The PDK used here is IHP SG13G2 with a modified .lib file: the timing, capacitance and power values were changed, while the .lef, .gds and wire RC files are unchanged. All results below are for the modified .lib, and differ from what the original PDK gives.

===== src/rtl/branch_defs.sv =====
// Shared definitions for the fetch/branch path: instruction IDs, link register,
// sequencer state encoding and control-instruction classification helpers.
package branch_defs;

    localparam int ID_BEQ  = 15;
    localparam int ID_BNE  = 16;
    localparam int ID_BGT  = 17;
    localparam int ID_BGTE = 18;
    localparam int ID_BLE  = 19;
    localparam int ID_BLEQ = 20;
    localparam int ID_J    = 21;
    localparam int ID_JR   = 22;
    localparam int ID_JAL  = 23;

    localparam int LINK_REG = 31;

    typedef enum logic [2:0] {
        ST_IDLE,
        ST_FETCH,
        ST_ISSUE,
        ST_RESOLVE,
        ST_HALT
    } state_t;

    function automatic logic is_cond_branch(input logic [31:0] id);
        return (id >= 32'(ID_BEQ)) && (id <= 32'(ID_BLEQ));
    endfunction

    function automatic logic is_jump(input logic [31:0] id);
        return (id >= 32'(ID_J)) && (id <= 32'(ID_JAL));
    endfunction

endpackage


===== src/rtl/pc_next_calc.sv =====
// Combinational next-PC and jal link computation from the resolved instruction.
module pc_next_calc
    import branch_defs::*;
#(
    parameter int ADDR_W = 10
) (
    input  logic [ADDR_W-1:0] pc,
    input  logic [31:0]       res_id,
    input  logic [ADDR_W-1:0] res_offset,
    output logic [ADDR_W-1:0] next_pc,
    output logic              link_en,
    output logic [31:0]       link_data
);

    logic [ADDR_W-1:0] pc_inc;

    assign pc_inc    = pc + ADDR_W'(1);
    assign link_data = {{(32-ADDR_W){1'b0}}, pc_inc};

    // NOTE: every output gets a default first so no path can infer a latch.
    always_comb begin
        next_pc = pc_inc;
        link_en = 1'b0;
        if (is_cond_branch(res_id)) begin
            // Offset 0 (not taken) naturally falls back to pc+1; wrap is modulo 2^ADDR_W.
            next_pc = pc_inc + res_offset;
        end else if (is_jump(res_id)) begin
            next_pc = res_offset;
            link_en = (res_id == 32'(ID_JAL));
        end
    end

endmodule


===== src/rtl/pc_sequencer.sv =====
// Program-counter / fetch sequencer: fetch, issue to decode, await branch resolution.
// Optional build macro TAKEN_CNT_EN enables the saturating taken-redirect counter.
module pc_sequencer
    import branch_defs::*;
#(
    parameter int ADDR_W   = 10,
    parameter int RESET_PC = 0,
    parameter int CNT_W    = 16
) (
    input  logic              clk,
    input  logic              reset,
    output logic              imem_req,
    output logic [ADDR_W-1:0] imem_addr,
    input  logic              imem_ack,
    input  logic [31:0]       imem_rdata,
    output logic [31:0]       ir_out,
    output logic              ir_valid,
    input  logic              ir_ready,
    input  logic              res_valid,
    input  logic [31:0]       res_id,
    input  logic [31:0]       res_target,
    input  logic              halt,
    output logic              link_we,
    output logic [31:0]       link_data,
    output logic [ADDR_W-1:0] pc,
    output logic [CNT_W-1:0]  taken_cnt
);

    state_t            state;
    logic [ADDR_W-1:0] calc_next_pc;
    logic              calc_link_en;
    logic [31:0]       calc_link_data;

    pc_next_calc #(.ADDR_W(ADDR_W)) u_next (
        .pc         (pc),
        .res_id     (res_id),
        .res_offset (res_target[ADDR_W-1:0]),
        .next_pc    (calc_next_pc),
        .link_en    (calc_link_en),
        .link_data  (calc_link_data)
    );

    assign imem_addr = pc;

    // NOTE: sequential state uses non-blocking assignments so every register sees pre-edge values.
    always_ff @(posedge clk or posedge reset) begin
        if (reset) begin
            state     <= ST_IDLE;
            pc        <= ADDR_W'(RESET_PC);
            imem_req  <= 1'b0;
            ir_valid  <= 1'b0;
            ir_out    <= '0;
            link_we   <= 1'b0;
            link_data <= '0;
        end else begin
            link_we <= 1'b0;
            case (state)
                ST_IDLE: begin
                    state    <= halt ? ST_HALT : ST_FETCH;
                    imem_req <= ~halt;
                end
                ST_FETCH: begin
                    if (imem_ack) begin
                        imem_req <= 1'b0;
                        ir_out   <= imem_rdata;
                        ir_valid <= 1'b1;
                        state    <= ST_ISSUE;
                    end
                end
                ST_ISSUE: begin
                    if (ir_ready) begin
                        ir_valid <= 1'b0;
                        state    <= ST_RESOLVE;
                    end
                end
                ST_RESOLVE: begin
                    if (res_valid) begin
                        pc       <= calc_next_pc;
                        link_we  <= calc_link_en;
                        if (calc_link_en) link_data <= calc_link_data;
                        state    <= halt ? ST_HALT : ST_FETCH;
                        imem_req <= ~halt;
                    end
                end
                ST_HALT: begin
                    if (!halt) begin
                        state    <= ST_FETCH;
                        imem_req <= 1'b1;
                    end
                end
                default: state <= ST_IDLE;
            endcase
        end
    end

`ifdef TAKEN_CNT_EN
    logic is_taken;

    assign is_taken = is_jump(res_id) || (is_cond_branch(res_id) && (res_target != '0));

    always_ff @(posedge clk or posedge reset) begin
        if (reset) begin
            taken_cnt <= '0;
        end else if (state == ST_RESOLVE && res_valid && is_taken && taken_cnt != '1) begin
            taken_cnt <= taken_cnt + CNT_W'(1);
        end
    end
`else
    // Upper target bits only matter to the counter; tie them off here.
    logic unused_target_hi;

    assign unused_target_hi = &{1'b0, res_target[31:ADDR_W]};
    assign taken_cnt        = '0;
`endif

endmodule


===== config.mk =====
export PLATFORM = ihp-sg13g2
export DESIGN_NAME = pc_sequencer
export DESIGN_NICKNAME = d
export VERILOG_FILES = /design/src/rtl/branch_defs.sv /design/src/rtl/pc_next_calc.sv /design/src/rtl/pc_sequencer.sv
export SDC_FILE = /design/constraint.sdc
export NUM_CORES = 1
export LEC_CHECK = 0
export BUFFER_PORTS_ARGS = -buffer_cell sg13g2_buf_2
export CAP_MARGIN = 20
export CELL_PAD_IN_SITES_DETAIL_PLACEMENT = 0
export CELL_PAD_IN_SITES_GLOBAL_PLACEMENT = 1
export CORE_MARGIN = 20
export CORE_UTILIZATION = 40
export DETAILED_ROUTE_END_ITERATION = 8
export GPL_TIMING_DRIVEN = 0
export LIB_FILES = /design/modified/sg13g2_stdcell_typ_1p20V_25C.lib
export PLACE_DENSITY = 0.84
export SLEW_MARGIN = 30
export SYNTH_ARGS = -nofsm -noshare
export SYNTH_HDL_FRONTEND = slang
export SYNTH_HIERARCHICAL = 1
export SYNTH_SLANG_ARGS = --single-unit

===== constraint.sdc =====
create_clock -name clk -period 2.6 [get_ports clk]
set_clock_uncertainty 0.15 [all_clocks]
set_input_delay 0.13 -clock clk [delete_from_list [all_inputs] [get_ports clk]]
set_output_delay 0.13 -clock clk [all_outputs]
set_load 0.02 [all_outputs]

===== ihp-sg13g2_excerpts/config.mk =====
# Excerpt of ihp-sg13g2/config.mk
# The design's config.mk overrides what is set with ?=.
export DONT_USE_CELLS += \
sg13g2_lgcp_1 \
sg13g2_sighold \
sg13g2_slgcp_1 \
sg13g2_dfrbp_2
export CORE_MARGIN ?= 17.5
export PLACE_DENSITY ?= 0.65
export MIN_ROUTING_LAYER    ?= Metal2
export MAX_ROUTING_LAYER    ?= Metal5

===== ihp-sg13g2_excerpts/tech.lef =====
# Excerpt of ihp-sg13g2/lef/sg13g2_tech.lef
LAYER Metal2
  TYPE ROUTING ;
  DIRECTION VERTICAL ;
  PITCH 0.48 ;
  WIDTH 0.20 ;
END Metal2
LAYER Metal3
  TYPE ROUTING ;
  DIRECTION HORIZONTAL ;
  PITCH 0.42 ;
  WIDTH 0.20 ;
END Metal3
LAYER Metal4
  TYPE ROUTING ;
  DIRECTION VERTICAL ;
  PITCH 0.48 ;
  WIDTH 0.20 ;
END Metal4
LAYER Metal5
  TYPE ROUTING ;
  DIRECTION HORIZONTAL ;
  PITCH 0.42 ;
  WIDTH 0.20 ;
END Metal5
# Excerpt of ihp-sg13g2/lef/sg13g2_stdcell.lef
SITE CoreSite
  CLASS CORE ;
  SIZE 0.48 BY 3.78 ;
END CoreSite

===== ihp-sg13g2_excerpts/setRC.tcl =====
# Excerpt of ihp-sg13g2/setRC.tcl
# Resistance in kohm and capacitance in pF, per um of wire. Final timing uses extracted values instead.
set_layer_rc -layer Metal2 -resistance 2.53519E-03 -capacitance 1.69121E-04
set_layer_rc -layer Metal3 -resistance 1.54329E-03 -capacitance 1.82832E-04
set_layer_rc -layer Metal4 -resistance 6.31424E-04 -capacitance 1.66454E-04
set_layer_rc -layer Metal5 -resistance 6.84051E-04 -capacitance 8.57431E-05
set_wire_rc -signal -resistance 2.07259E-03 -capacitance 1.73072E-04
set_wire_rc -clock -resistance 2.48603E-03 -capacitance 1.44812E-04

===== ihp-sg13g2_excerpts/modified/cells.lib =====
/* modified .lib: these are not the original PDK's values */
/* Excerpt of the modified library that the flow read. Cells: for some kinds of gate, the type with
   the most instances after synthesis of run 1. Some cells of the worst setup path after layout of
   run 1 are included. Delay tables are given for some arcs of that path, cut to the rows and
   columns near its slews and loads. Of an arc's conditions, only those that set its delay on the
   path are kept. The other tables are samples, cut to their first index points. Everything else is
   left out. */
/* /design/modified/sg13g2_stdcell_typ_1p20V_25C.lib (modified) */
library (sg13g2_stdcell_typ_1p20V_25C) {
  delay_model : table_lookup;
  capacitive_load_unit (1,pf);
  leakage_power_unit : "1pW";
  time_unit : "1ns";
  voltage_unit : "1V";
  nom_voltage : 1.2;
  power_lut_template (POWER_7x7ds1) {
    variable_1 : input_transition_time;
    variable_2 : total_output_net_capacitance;
  }
  lu_table_template (TIMING_DELAY_7x7ds1) {
    variable_1 : input_net_transition;
    variable_2 : total_output_net_capacitance;
  }
  power_lut_template (passive_POWER_7x1ds1) {
    variable_1 : input_transition_time;
  }
  cell (sg13g2_a221oi_1) {
    area : 14.5152;
    cell_leakage_power : 74.1923;
    pin (Y) {
      direction : "output";
      function : "!((A1*A2)+(B1*B2)+C1)";
      timing () {
        related_pin : "B2";
        timing_sense : negative_unate;
        timing_type : combinational;
        when : "(A1 * !A2 * B1 * !C1)";
        cell_rise (TIMING_DELAY_7x7ds1) {
          index_1 ("0.0186, 0.0966, 0.174");
          index_2 ("0.001, 0.0234");
          values ( \
            "0.126656, 0.362142", \
            "0.160795, 0.398356", \
            "0.185837, 0.429922" \
          );
        }
      }
    }
    pin (A1) {
      direction : "input";
      capacitance : 0.00255123;
      rise_capacitance : 0.00252947;
      fall_capacitance : 0.00257299;
    }
    pin (A2) {
      direction : "input";
      capacitance : 0.00258212;
      rise_capacitance : 0.00262365;
      fall_capacitance : 0.0025406;
    }
    pin (B1) {
      direction : "input";
      capacitance : 0.0025151;
      rise_capacitance : 0.00250794;
      fall_capacitance : 0.00252225;
    }
    pin (B2) {
      direction : "input";
      capacitance : 0.00259771;
      rise_capacitance : 0.00265331;
      fall_capacitance : 0.00254211;
    }
    pin (C1) {
      direction : "input";
      capacitance : 0.00245607;
      rise_capacitance : 0.0025227;
      fall_capacitance : 0.00238945;
    }
  }
  cell (sg13g2_and2_1) {
    area : 9.072;
    cell_leakage_power : 67.4289;
    pin (X) {
      direction : "output";
      function : "(A*B)";
      timing () {
        related_pin : "B";
        timing_sense : positive_unate;
        timing_type : combinational;
        cell_fall (TIMING_DELAY_7x7ds1) {
          index_1 ("0.0966, 0.174");
          index_2 ("0.001, 0.0234");
          values ( \
            "0.0701034, 0.111612", \
            "0.0870206, 0.1295" \
          );
        }
      }
    }
    pin (A) {
      direction : "input";
      capacitance : 0.00195777;
      rise_capacitance : 0.00195916;
      fall_capacitance : 0.00195637;
    }
    pin (B) {
      direction : "input";
      capacitance : 0.00195281;
      rise_capacitance : 0.00199391;
      fall_capacitance : 0.00191171;
    }
  }
  cell (sg13g2_buf_1) {
    area : 7.2576;
    cell_leakage_power : 59.5712;
    pin (X) {
      direction : "output";
      function : "A";
      internal_power () {
        related_pin : "A";
        rise_power (POWER_7x7ds1) {
          index_1 ("0.0186, 0.0966");
          index_2 ("0.001, 0.0234");
          values ( \
            "0.00577156, 0.00618566", \
            "0.00549748, 0.0058369" \
          );
        }
      }
    }
    pin (A) {
      direction : "input";
      capacitance : 0.00174281;
      rise_capacitance : 0.0017654;
      fall_capacitance : 0.00172022;
    }
  }
  cell (sg13g2_buf_2) {
    area : 9.072;
    pin (X) {
      direction : "output";
      function : "A";
      timing () {
        related_pin : "A";
        timing_sense : positive_unate;
        timing_type : combinational;
        cell_rise (TIMING_DELAY_7x7ds1) {
          index_1 ("0.0186, 0.0966, 0.174");
          index_2 ("0.001, 0.0468");
          values ( \
            "0.0644785, 0.145132", \
            "0.107535, 0.189431", \
            "0.135393, 0.218993" \
          );
        }
      }
    }
    pin (A) {
      direction : "input";
      capacitance : 0.00201683;
      rise_capacitance : 0.00205051;
      fall_capacitance : 0.00198315;
    }
  }
  cell (sg13g2_dfrbpq_1) {
    area : 48.9888;
    cell_leakage_power : 250.153;
    pin (Q) {
      direction : "output";
      function : "IQ";
      timing () {
        related_pin : "CLK";
        timing_sense : non_unate;
        timing_type : rising_edge;
        cell_rise (TIMING_DELAY_7x7ds1) {
          index_1 ("0.0186, 0.0966");
          index_2 ("0.0234, 0.039");
          values ( \
            "0.259221, 0.3099", \
            "0.303851, 0.354667" \
          );
        }
      }
    }
    pin (CLK) {
      direction : "input";
      capacitance : 0.00216035;
      rise_capacitance : 0.00231609;
      fall_capacitance : 0.00197865;
      internal_power () {
        rise_power (passive_POWER_7x1ds1) {
          index_1 ("0.0186, 0.0966");
          values ( \
            "0.0108259, 0.0104473" \
          );
        }
      }
    }
    pin (D) {
      direction : "input";
      capacitance : 0.0011073;
      rise_capacitance : 0.00109943;
      fall_capacitance : 0.00111518;
    }
    pin (RESET_B) {
      direction : "input";
      capacitance : 0.00396759;
      rise_capacitance : 0.00397534;
      fall_capacitance : 0.00396114;
    }
    ff (IQ,IQN) {
      clear : "RESET_B'";
      clocked_on : "CLK";
      next_state : "D";
    }
  }
  cell (sg13g2_inv_1) {
    area : 5.4432;
    cell_leakage_power : 23.9412;
    pin (Y) {
      direction : "output";
      function : "!(A)";
      timing () {
        related_pin : "A";
        timing_sense : negative_unate;
        timing_type : combinational;
        cell_rise (TIMING_DELAY_7x7ds1) {
          index_1 ("0.0186, 0.0966, 0.174");
          index_2 ("0.001, 0.0234, 0.039");
          values ( \
            "0.0230325, 0.0950845, 0.143513", \
            "0.0446134, 0.142664, 0.193023", \
            "0.0553944, 0.180354, 0.236585" \
          );
        }
      }
    }
    pin (A) {
      direction : "input";
      capacitance : 0.00197854;
      rise_capacitance : 0.00201425;
      fall_capacitance : 0.00194284;
    }
  }
  cell (sg13g2_mux2_1) {
    area : 18.144;
    cell_leakage_power : 108.389;
    pin (X) {
      direction : "output";
      function : "(!S*A0)+(S*A1)";
      timing () {
        related_pin : "A1";
        timing_sense : positive_unate;
        timing_type : combinational;
        cell_fall (TIMING_DELAY_7x7ds1) {
          index_1 ("0.0186, 0.0966, 0.174");
          index_2 ("0.001, 0.0234");
          values ( \
            "0.128031, 0.226734", \
            "0.169851, 0.269857", \
            "0.201563, 0.304374" \
          );
        }
      }
      internal_power () {
        related_pin : "S";
        rise_power (POWER_7x7ds1) {
          index_1 ("0.0186, 0.0966");
          index_2 ("0.001, 0.0234, 0.039");
          values ( \
            "0.00807833, 0.00841706, 0.00844153", \
            "0.00799703, 0.00831859, 0.00837057" \
          );
        }
      }
    }
    pin (A0) {
      direction : "input";
      capacitance : 0.00291958;
      rise_capacitance : 0.00296416;
      fall_capacitance : 0.00287498;
    }
    pin (A1) {
      direction : "input";
      capacitance : 0.00302884;
      rise_capacitance : 0.00307325;
      fall_capacitance : 0.00298444;
    }
    pin (S) {
      direction : "input";
      capacitance : 0.00530283;
      rise_capacitance : 0.00535142;
      fall_capacitance : 0.00525423;
    }
  }
  cell (sg13g2_nand2_1) {
    area : 7.2576;
    cell_leakage_power : 62.5591;
    pin (Y) {
      direction : "output";
      function : "!(A*B)";
    }
    pin (A) {
      direction : "input";
      capacitance : 0.00242418;
      rise_capacitance : 0.00245922;
      fall_capacitance : 0.00238914;
    }
    pin (B) {
      direction : "input";
      capacitance : 0.00250162;
      rise_capacitance : 0.00260067;
      fall_capacitance : 0.00240257;
    }
  }
  cell (sg13g2_nand3b_1) {
    area : 12.7008;
    pin (Y) {
      direction : "output";
      function : "!(!A_N*B*C)";
      timing () {
        related_pin : "A_N";
        timing_sense : positive_unate;
        timing_type : combinational;
        cell_fall (TIMING_DELAY_7x7ds1) {
          index_1 ("0.0186, 0.0966, 0.174, 0.3294");
          index_2 ("0.001, 0.0234");
          values ( \
            "0.104323, 0.293258", \
            "0.147561, 0.336523", \
            "0.174171, 0.363234", \
            "0.212406, 0.401241" \
          );
        }
      }
    }
    pin (A_N) {
      direction : "input";
      capacitance : 0.00186695;
      rise_capacitance : 0.00189212;
      fall_capacitance : 0.00184178;
    }
    pin (B) {
      direction : "input";
      capacitance : 0.0024974;
      rise_capacitance : 0.00258618;
      fall_capacitance : 0.0024086;
    }
    pin (C) {
      direction : "input";
      capacitance : 0.00251147;
      rise_capacitance : 0.00261337;
      fall_capacitance : 0.00240957;
    }
  }
  cell (sg13g2_nor2_1) {
    area : 7.2576;
    cell_leakage_power : 43.9495;
    pin (Y) {
      direction : "output";
      function : "!(A+B)";
    }
    pin (A) {
      direction : "input";
      capacitance : 0.00304068;
      rise_capacitance : 0.00301218;
      fall_capacitance : 0.00306918;
    }
    pin (B) {
      direction : "input";
      capacitance : 0.00291906;
      rise_capacitance : 0.00299277;
      fall_capacitance : 0.00284534;
    }
  }
  cell (sg13g2_nor3_1) {
    area : 9.072;
    pin (Y) {
      direction : "output";
      function : "!(A+B+C)";
      timing () {
        related_pin : "B";
        timing_sense : negative_unate;
        timing_type : combinational;
        cell_fall (TIMING_DELAY_7x7ds1) {
          index_1 ("0.0186, 0.0966");
          index_2 ("0.001, 0.0234");
          values ( \
            "0.0333794, 0.0937091", \
            "0.067747, 0.150566" \
          );
        }
      }
    }
    pin (A) {
      direction : "input";
      capacitance : 0.00301098;
      rise_capacitance : 0.00297013;
      fall_capacitance : 0.00305182;
    }
    pin (B) {
      direction : "input";
      capacitance : 0.00302226;
      rise_capacitance : 0.00301265;
      fall_capacitance : 0.00303188;
    }
    pin (C) {
      direction : "input";
      capacitance : 0.00289876;
      rise_capacitance : 0.00297618;
      fall_capacitance : 0.00282134;
    }
  }
  cell (sg13g2_o21ai_1) {
    area : 9.072;
    cell_leakage_power : 96.2464;
    pin (Y) {
      direction : "output";
      function : "!((A1+A2)*B1)";
      timing () {
        related_pin : "A1";
        timing_sense : negative_unate;
        timing_type : combinational;
        cell_rise (TIMING_DELAY_7x7ds1) {
          index_1 ("0.0186, 0.0966");
          index_2 ("0.001, 0.0234, 0.039");
          values ( \
            "0.0521364, 0.174429, 0.258168", \
            "0.0743717, 0.199705, 0.283664" \
          );
        }
      }
    }
    pin (A1) {
      direction : "input";
      capacitance : 0.00262981;
      rise_capacitance : 0.00270206;
      fall_capacitance : 0.00255756;
    }
    pin (A2) {
      direction : "input";
      capacitance : 0.00260567;
      rise_capacitance : 0.00275148;
      fall_capacitance : 0.00245985;
    }
    pin (B1) {
      direction : "input";
      capacitance : 0.00250351;
      rise_capacitance : 0.0025737;
      fall_capacitance : 0.00243332;
    }
  }
  cell (sg13g2_or2_1) {
    area : 9.072;
    cell_leakage_power : 56.2985;
    pin (X) {
      direction : "output";
      function : "(A+B)";
      timing () {
        related_pin : "A";
        timing_sense : positive_unate;
        timing_type : combinational;
        cell_rise (TIMING_DELAY_7x7ds1) {
          index_1 ("0.0186, 0.0966, 0.174");
          index_2 ("0.001, 0.0234, 0.039");
          values ( \
            "0.0552394, 0.119894, 0.162459", \
            "0.0916598, 0.156827, 0.199444", \
            "0.115147, 0.181167, 0.223743" \
          );
        }
      }
    }
    pin (A) {
      direction : "input";
      capacitance : 0.00237;
      rise_capacitance : 0.00236093;
      fall_capacitance : 0.00237906;
    }
    pin (B) {
      direction : "input";
      capacitance : 0.00220524;
      rise_capacitance : 0.002255;
      fall_capacitance : 0.00215546;
    }
  }
  cell (sg13g2_tielo) {
    area : 7.2576;
    cell_leakage_power : 27.1886;
    pin (L_LO) {
      direction : "output";
      function : "0";
    }
  }
  cell (sg13g2_xnor2_1) {
    area : 14.5152;
    cell_leakage_power : 120.756;
    pin (Y) {
      direction : "output";
      function : "!(A^B)";
      timing () {
        related_pin : "A";
        timing_sense : non_unate;
        timing_type : combinational;
        cell_rise (TIMING_DELAY_7x7ds1) {
          index_1 ("0.0186, 0.0966, 0.174");
          index_2 ("0.001, 0.0234");
          values ( \
            "0.0516763, 0.177094", \
            "0.0778409, 0.207654", \
            "0.0940948, 0.234049" \
          );
        }
      }
    }
    pin (A) {
      direction : "input";
      capacitance : 0.00545314;
      rise_capacitance : 0.00548533;
      fall_capacitance : 0.00542094;
    }
    pin (B) {
      direction : "input";
      capacitance : 0.00493566;
      rise_capacitance : 0.00495632;
      fall_capacitance : 0.004915;
    }
  }
}

# results with the modified .lib
The excerpt's cells in the synthesized netlist of run 1 --
Cells by type:
- dfrbpq_1 | count 80, area 3919.1 um^2
- mux2_1 | count 78, area 1415.2 um^2
- buf_1 | count 56, area 406.4 um^2
- xnor2_1 | count 21, area 304.8 um^2
- o21ai_1 | count 20, area 181.4 um^2
- inv_1 | count 19, area 103.4 um^2
- nor2_1 | count 17, area 123.4 um^2
- nand2_1 | count 14, area 101.6 um^2
- a221oi_1 | count 11, area 159.7 um^2
- and2_1 | count 9, area 81.6 um^2
- nor3_1 | count 9, area 81.6 um^2
- buf_2 | count 5, area 45.4 um^2
- or2_1 | count 5, area 45.4 um^2
- nand3b_1 | count 2, area 25.4 um^2
- tielo | count 2, area 14.5 um^2
- types not in the excerpt (22) | count 96, area 1316.9 um^2
- total | count 444, area 8325.9 um^2

Slew, load and delay along the final worst setup path of run 1 --
With extracted wires. A load is pins plus wire; the timer also models wire resistance, so a delay can differ from the table's value at that load.
Launch: path type register to register, launch clock arrival 0.2982 ns
Arcs:
- dfrbpq_1 | pins CLK->Q, edges rise->rise, wire delay to the input 0.0000 ns, input slew 0.0313 ns, fanout 4, load 0.0245 pF, cell delay 0.2699 ns
- buf_8 | pins A->X, edges rise->rise, wire delay to the input 0.0003 ns, input slew 0.1234 ns, fanout 2, load 0.0083 pF, cell delay 0.1209 ns
- buf_2 | pins A->X, edges rise->rise, wire delay to the input 0.0000 ns, input slew 0.0265 ns, fanout 8, load 0.0367 pF, cell delay 0.1314 ns
- and4_1 | pins A->X, edges rise->rise, wire delay to the input 0.0002 ns, input slew 0.0961 ns, fanout 1, load 0.0044 pF, cell delay 0.1124 ns
- buf_2 | pins A->X, edges rise->rise, wire delay to the input 0.0000 ns, input slew 0.0321 ns, fanout 3, load 0.0223 pF, cell delay 0.1093 ns
- buf_8 | pins A->X, edges rise->rise, wire delay to the input 0.0005 ns, input slew 0.0636 ns, fanout 3, load 0.0117 pF, cell delay 0.0942 ns
- buf_1 | pins A->X, edges rise->rise, wire delay to the input 0.0000 ns, input slew 0.0248 ns, fanout 8, load 0.0365 pF, cell delay 0.1775 ns
- a221oi_1 | pins A2->Y, edges rise->fall, wire delay to the input 0.0004 ns, input slew 0.1773 ns, fanout 1, load 0.0060 pF, cell delay 0.1635 ns
- nand3b_1 | pins A_N->Y, edges fall->fall, wire delay to the input 0.0001 ns, input slew 0.1220 ns, fanout 2, load 0.0093 pF, cell delay 0.2266 ns
- and2_1 | pins B->X, edges fall->fall, wire delay to the input 0.0001 ns, input slew 0.1420 ns, fanout 1, load 0.0036 pF, cell delay 0.0849 ns
- a221oi_1 | pins B2->Y, edges fall->rise, wire delay to the input 0.0000 ns, input slew 0.0186 ns, fanout 1, load 0.0029 pF, cell delay 0.1465 ns
- buf_2 | pins A->X, edges rise->rise, wire delay to the input 0.0000 ns, input slew 0.1288 ns, fanout 3, load 0.0211 pF, cell delay 0.1551 ns
- nor3_1 | pins B->Y, edges rise->fall, wire delay to the input 0.0006 ns, input slew 0.0642 ns, fanout 1, load 0.0029 pF, cell delay 0.0597 ns
- nand3b_1 | pins A_N->Y, edges fall->fall, wire delay to the input 0.0000 ns, input slew 0.0555 ns, fanout 1, load 0.0037 pF, cell delay 0.1475 ns
- mux2_1 | pins A1->X, edges fall->fall, wire delay to the input 0.0000 ns, input slew 0.0841 ns, fanout 1, load 0.0022 pF, cell delay 0.1684 ns
At the end point: arrival 2.4685 ns, required time 2.6094 ns, path slack 0.1409 ns

# results with the modified .lib
==> results of run 1 <==
-- per-layer routing --
layer   wire, um  GRT usage (%)  part of all wire [%]  vias to the layer above
Metal1         -              -                     -                     2103
Metal2     10980          20.28                    51                     1899
Metal3     10270          13.83                    47                       71
Metal4       386         0.2672                   1.8                        0
Metal5         0              0                     0                        -
-- sequential cells by signal (all words and copies together), names as in the netlist --
name / count
ir_out: 32
ir_valid: 1
link_data: 32
imem_req: 1
state: 3
imem_addr: 10
link_we: 1
-- synthesized netlist by cell type (7+ instances only) --
cell,n
dfrbpq_1,80
mux2_1,78
buf_1,56
xnor2_1,21
o21ai_1,20
inv_1,19
nor2_1,17
nand2_1,14
a21oi_1,11
a221oi_1,11
a22oi_1,9
and2_1,9
nor3_1,9
buf_8,8
nor4_1,8
nand3_1,7
nand4_1,7
xor2_1,7
-- logic make-up (layout without fill, tap and decap cells) --
logic type / count (synthesis) / in the layout / synth area share, %
AOI/OAI and AO/OA: 55 / 55 / 7.078
xor gates and xnor gates: 28 / 28 / 4.881
buffers and inverters: 94 / 347 / 11.42
DFF: 80 / 80 / 47.07
muxes: 78 / 78 / 17.00
other: 2 / 38 / 0.1743
and+or+nand+nor: 107 / 107 / 12.38
-- power by group through the flow --
stage / Combinational, mW / Sequential, mW / Clock (mW)
after global routing: 1.28 / 2.16 / 1.35
after global placement: 1.08 / 2.15 / 0
after detailed placement: 1.11 / 2.15 / 0
after CTS: 1.17 / 2.14 / 1.30
final: 1.21 / 2.15 / 1.28
after floorplan: 0.546 / 2.30 / 0
-- metrics by stage --
step | hold slack [ns] | TNS (ns) | setup WS, ns | power, mW
2_1_floorplan | 0.06148 | 0 | 0.5613 | 2.850
3_3_place_gp | 0.1743 | 0 | 0.1605 | 3.225
3_5_place_dp | 0.1907 | -0.02466 | -0.02466 | 3.262
4_1_cts | 0.02404 | 0 | 0.03393 | 4.607
5_1_grt | 0.06157 | 0 | 0.01298 | 4.789
6_report | 0.03715 | 0 | 0.1409 | 4.636
-- worst min path at each step --
stage                    startpoint                        to  slack [ns]
2_1_floorplan                  halt      state[2]$_DFFE_PP0P_        0.06
3_3_place_gp   ir_valid$_DFFE_PP0P_      ir_valid$_DFFE_PP0P_        0.17
3_5_place_dp   ir_valid$_DFFE_PP0P_      ir_valid$_DFFE_PP0P_        0.19
4_1_cts               res_target[1]  imem_addr[1]$_DFFE_PP0P_        0.02
5_1_grt               res_target[1]  imem_addr[1]$_DFFE_PP0P_        0.06
6_report              res_target[1]  imem_addr[1]$_DFFE_PP0P_        0.04
-- layout make-up --
class                      instances  area [um2]  share of cell area, %
multi-input combinational        268        3446                  29.49
timing repair buffer             236        2342                  20.05
inverter                          20       114.3                 0.9784
tie                               38       275.8                  2.361
buffer                            74       836.4                  7.160
clock buffer                      17       749.3                  6.414
sequential                        80        3919                  33.55
-- critical path, delay by kind of cell (launching register included) --
family | cells | cell delay [ns]
buffers and inverters | 6 | 0.79
AND/OR/NAND/NOR | 5 | 0.63
AO/OA/AOI/OAI | 2 | 0.31
flip-flops | 1 | 0.27
multiplexers | 1 | 0.17
-- repair_timing --
item	4_1_cts	5_1_grt
hold endpoints to repair	35	0
endpoints found under the setup margin	1	3
setup buffers	1	5
pin swaps	1	4
hold buffers	36	0
gates resized for setup	0	3
==> impl_metrics.ini, run 1 <==
[status]
status = complete, but fails checks
violations = fanout limit

[route]
viasPerCell = 5.557
vias = 4073
first_iter_violations = 177
wl_per_cell_um = 29.51
drt.antenna.violating_nets = 0
wirelength_mm = 21.63
drcViolationCount = 0
drt_pass1_iterations = 4

[floorplanning]
die_y_um = 184.3
tap_cells = 0
die_x_um = 184.3
die_area_um2 = 33960
num_io_pins = 205
placementRows = 37
core_area_um2 = 20140
initial_core_util_pct = 41.34

[pwr]
power.internal_mw = 3.572
ir_drop_v = 0.003334
switchingPower_mw = 1.063
p_per_area_nw_per_um2 = 396.8
swShare_pct = 22.94
comb_power_share_pct = 26.0
clkPwrFrac_pct = 27.6
power_frac_seq_pct = 46.3
p_leak_nw = 304.3

[placement]
gp_congestion = 0.6157
place_area_um2 = 10290
numPortBuffers = 163
placed_cells = 674
dp_hpwl_mm = 15.92

[cells_and_area]
final_cells = 733
final_common_cell = buf_2
final_util_pct = 58.01
antenna_cells = 0
final_cell_mix = buf_2 (172), buf_1 (89), dfrbpq_1 (80), mux2_1 (78), tielo (38)
fillers = 1045
syn_to_final_growth_pct = 40.31
drive_gt1_share_pct = 28.65
fin_area_um2 = 11680
layout.nets = 837

[setup_path]
critPathMostFrequentCell = buf_2
reg2reg_depth = 14
worstPathRequired_ns = 2.61
cp_slowest_cell = dfrbpq_1
crit_path_end_kind = flop
r2r-start = imem_addr[0]$_DFFE_PP0P_
cp-start-kind = flop
cpPeakStageDelay_ns = 0.27
crit_end = imem_addr[9]$_DFFE_PP0P_
worst_ep_arrival_time_ns = 2.47
path_class = flop to flop
cp_cell_sequence = buf_8, buf_2, and4_1, buf_2, buf_8, buf_1, a221oi_1, nand3b_1, and2_1, a221oi_1, buf_2, nor3_1, nand3b_1, mux2_1
setup.worst_path.start = imem_addr[0]$_DFFE_PP0P_
reg2reg_slack_ns = 0.14
path_max_fanout = 8
worstReg2RegEnd = imem_addr[9]$_DFFE_PP0P_

[logic_synthesis]
yosys_most_used_dff = dfrbpq_1
syn_area_per_cell_um2 = 18.75
synthTopCellsByArea = dfrbpq_1 (47%), mux2_1 (17%), buf_1 (4.9%)
ys_types = 37
syn-instance-count = 444
yosysTopAreaCell = dfrbpq_1
netlist_area_um2 = 8326
synth_top_area_share_pct = 47.07
synth.ff_latch_count = 80
seq_area_frac_synth_pct = 47.07
synth_warnings = 4

[clocking]
clk_latency_ns = 0.30
clk_pin_slew_ns = 0.03
clock_sinks = 80
clockBufferDepth = 2
cts_tree = done
cts_made_buffers = 17
cts_root_buf = buf_8
h-tree-depth = 4

[global_route]
antenna_found_initial = 0
grt_pass1_vias = 4250
grtUsageTotal_pct = 8.407
grt_max_degree = 17
grt_pass1_wl_mm = 31.54
overflow = 0

[sta]
tightest_slew_ns = 0.6302
setup_viol = 0
final_min_period_over_clock_period_pct = 94.58
finalHoldViolCount = 0
fanout_violations = 1
period_needed_ns = 2.459
grt_setup_unrepaired = false
slew_violations = 0
fmax_mhz = 406.7
maxSlewHeadroom_pct = 74.86

[job]
max_cap_viol_count = 0

[min_path]
min_path_type = primary input to flop
min_path_cells = 4
Power figures use the tool's default switching activity.
==> run 2, diff against run 1 <==
Settings changed: CORE_MARGIN 20 to not set, CTS_CLUSTER_SIZE set to 7, RECOVER_POWER set to 100.
# results with the modified .lib
==> run 2 against run 1 <==
  * The flow still finishes with violations (fanout limit)
  * Final cell count up 0.14%
  * Non-clock buffer count rose by 1
  * Sequential share of layout area rose by 0.95 points
  * Count of clock-buffer cells in the layout unchanged
  * Largest cell class unchanged
  * Sequential power about the same
  * Critical endpoint is now imem_addr[8]$_DFFE_PP0P_
  * First-iteration DRC count grew 64%
  * Global-route usage up 0.36 points
==> impl_metrics.ini, run 2 (synthesis gave the netlist of run 1 again) <==
[status]
status = complete, but fails checks
violations = fanout limit

[setup_path]
worstReg2RegEnd = imem_addr[8]$_DFFE_PP0P_
worst_ep_arrival_time_ns = 2.41
crit_path_end_kind = flop
cpPeakStageDelay_ns = 0.29
reg2reg_slack_ns = 0.20
cp_slowest_cell = dfrbpq_1
path_max_fanout = 8
cp-start-kind = flop
crit_end = imem_addr[8]$_DFFE_PP0P_
path_class = flop to flop
cp_cell_sequence = buf_16, buf_1, nand2_2, a21o_1, a221oi_1, a221oi_1, a221oi_1, mux2_1, nand4_1, mux2_1
reg2reg_depth = 10
worstPathRequired_ns = 2.61
setup.worst_path.start = imem_addr[1]$_DFFE_PP0P_
critPathMostFrequentCell = a221oi_1
r2r-start = imem_addr[1]$_DFFE_PP0P_

[clocking]
clock_sinks = 80
cts_made_buffers = 17
clk_latency_ns = 0.30
h-tree-depth = 4
cts_root_buf = buf_8
clockBufferDepth = 2
clk_pin_slew_ns = 0.03
cts_tree = done

[cells_and_area]
antenna_cells = 0
fin_area_um2 = 11360
final_util_pct = 56.41
layout.nets = 838
final_cell_mix = buf_1 (187), buf_2 (82), dfrbpq_1 (80), mux2_1 (78), tielo (38)
fillers = 1089
final_common_cell = buf_1
drive_gt1_share_pct = 14.99
syn_to_final_growth_pct = 36.44

[min_path]
hold_start = res_valid
min_path_type = primary input to flop

[pwr]
p_leak_nw = 306.5
power.internal_mw = 3.477
ir_drop_v = 0.003312
comb_power_share_pct = 24.2
p_per_area_nw_per_um2 = 396.1
swShare_pct = 22.72
clkPwrFrac_pct = 28.1
power_frac_seq_pct = 47.6
switchingPower_mw = 1.022

[global_route]
overflow = 0
grt_pass1_wl_mm = 31.23
grt_pass1_vias = 4166
grtUsageTotal_pct = 8.765
grt_max_degree = 17
antenna_found_initial = 0

[route]
first_iter_violations = 291
wirelength_mm = 20.85
viasPerCell = 5.572
drt.antenna.violating_nets = 0
drcViolationCount = 0
wl_per_cell_um = 28.40
drt_pass1_iterations = 4
vias = 4090

[floorplanning]
tap_cells = 0
core_area_um2 = 20140
die_area_um2 = 32140
die_y_um = 179.3
placementRows = 37
num_io_pins = 205
die_x_um = 179.3
initial_core_util_pct = 41.34

[sta]
period_needed_ns = 2.403
finalHoldViolCount = 0
fanout_violations = 1
fmax_mhz = 416.2
grt_setup_unrepaired = false
tightest_slew_ns = 0.6001
final_min_period_over_clock_period_pct = 92.41
maxSlewHeadroom_pct = 76.07
setup_viol = 0
slew_violations = 0
holdWs_ns = 0.01288

[job]
max_cap_viol_count = 0

[placement]
place_area_um2 = 10290
numPortBuffers = 163
gp_congestion = 0.5845
dp_hpwl_mm = 15.46
==> run 2: changes by cell type in the layout (fill, tap and decap cells not counted), moves of 2 or more <==
cell / delta
buf_8: -4
buf_1: +98
buf_2: -90
buf_16: -2
==> run 2: how the worst min path moves through the flow <==
stage / end / slack, ns / depth (start not counted)
2_1_floorplan: state[2]$_DFFE_PP0P_ / 0.06 / 2
3_3_place_gp: state[2]$_DFFE_PP0P_ / 0.17 / 3
3_5_place_dp: ir_valid$_DFFE_PP0P_ / 0.19 / 2
4_1_cts: state[0]$_DFFE_PP0P_ / 0.002 / 4
5_1_grt: state[1]$_DFFE_PP0P_ / 0.04 / 4
6_report: state[0]$_DFFE_PP0P_ / 0.01 / 4
==> run 2: timing repair <==
| action | CTS | global route |
|---|---|---|
| pin swaps | 1 | 3 |
| hold endpoints to repair | 35 | 0 |
| endpoints found under the setup margin | 1 | 3 |
| setup buffers | 3 | 5 |
| resized for setup | 0 | 3 |
| hold buffers | 35 | 0 |
==> run 2: power groups by stage <==
stage | clock (mW) | combinational [mW] | sequential (mW)
finish | 1.26 | 1.09 | 2.14
global route | 1.33 | 1.18 | 2.17
CTS | 1.28 | 1.16 | 2.14
detailed placement | 0 | 1.11 | 2.15
global placement | 0 | 1.07 | 2.15
floorplan | 0 | 0.546 | 2.30
==> run 2: area by class of cell <==
| class | instances | area, um2 | share of cell area, % |
|---|---|---|---|
| Clock buffer | 17 | 749.3 | 6.596 |
| Timing Repair Buffer | 237 | 2181 | 19.20 |
| Multi-Input combinational cell | 268 | 3435 | 30.23 |
| Inverter | 20 | 108.9 | 0.9583 |
| Buffer | 74 | 691.3 | 6.085 |
| Tie cell | 38 | 275.8 | 2.428 |
| Sequential cell | 80 | 3919 | 34.50 |
==> run 2: per-layer routing <==
layer / wire (um) / global-route usage [%] / vias up
Metal5: 0 / 0 / -
Metal2: 10820 / 22.23 / 1875
Metal3: 9561 / 13.71 / 100
Metal4: 467 / 0 / 0
Metal1: - / - / 2115
==> run 2: critical path: cells and delay by family (launching register included) <==
kind / cells / cell delay [ns]
flip-flops: 1 / 0.29
buffers and inverters: 2 / 0.32
AO/OA/AOI/OAI: 4 / 0.86
multiplexers: 2 / 0.39
AND/OR/NAND/NOR: 2 / 0.25
==> run 2: through the flow <==
stage,worst slack (ns),power (mW),cells,TNS [ns]
final,0.1974,4.499,734,0
after floorplan,0.5613,2.850,480,0
after global placement,0.1425,3.215,643,0
after CTS,0.03444,4.573,729,0
after detailed placement,-0.02175,3.258,674,-0.02175
after global routing,0.01931,4.676,734,0
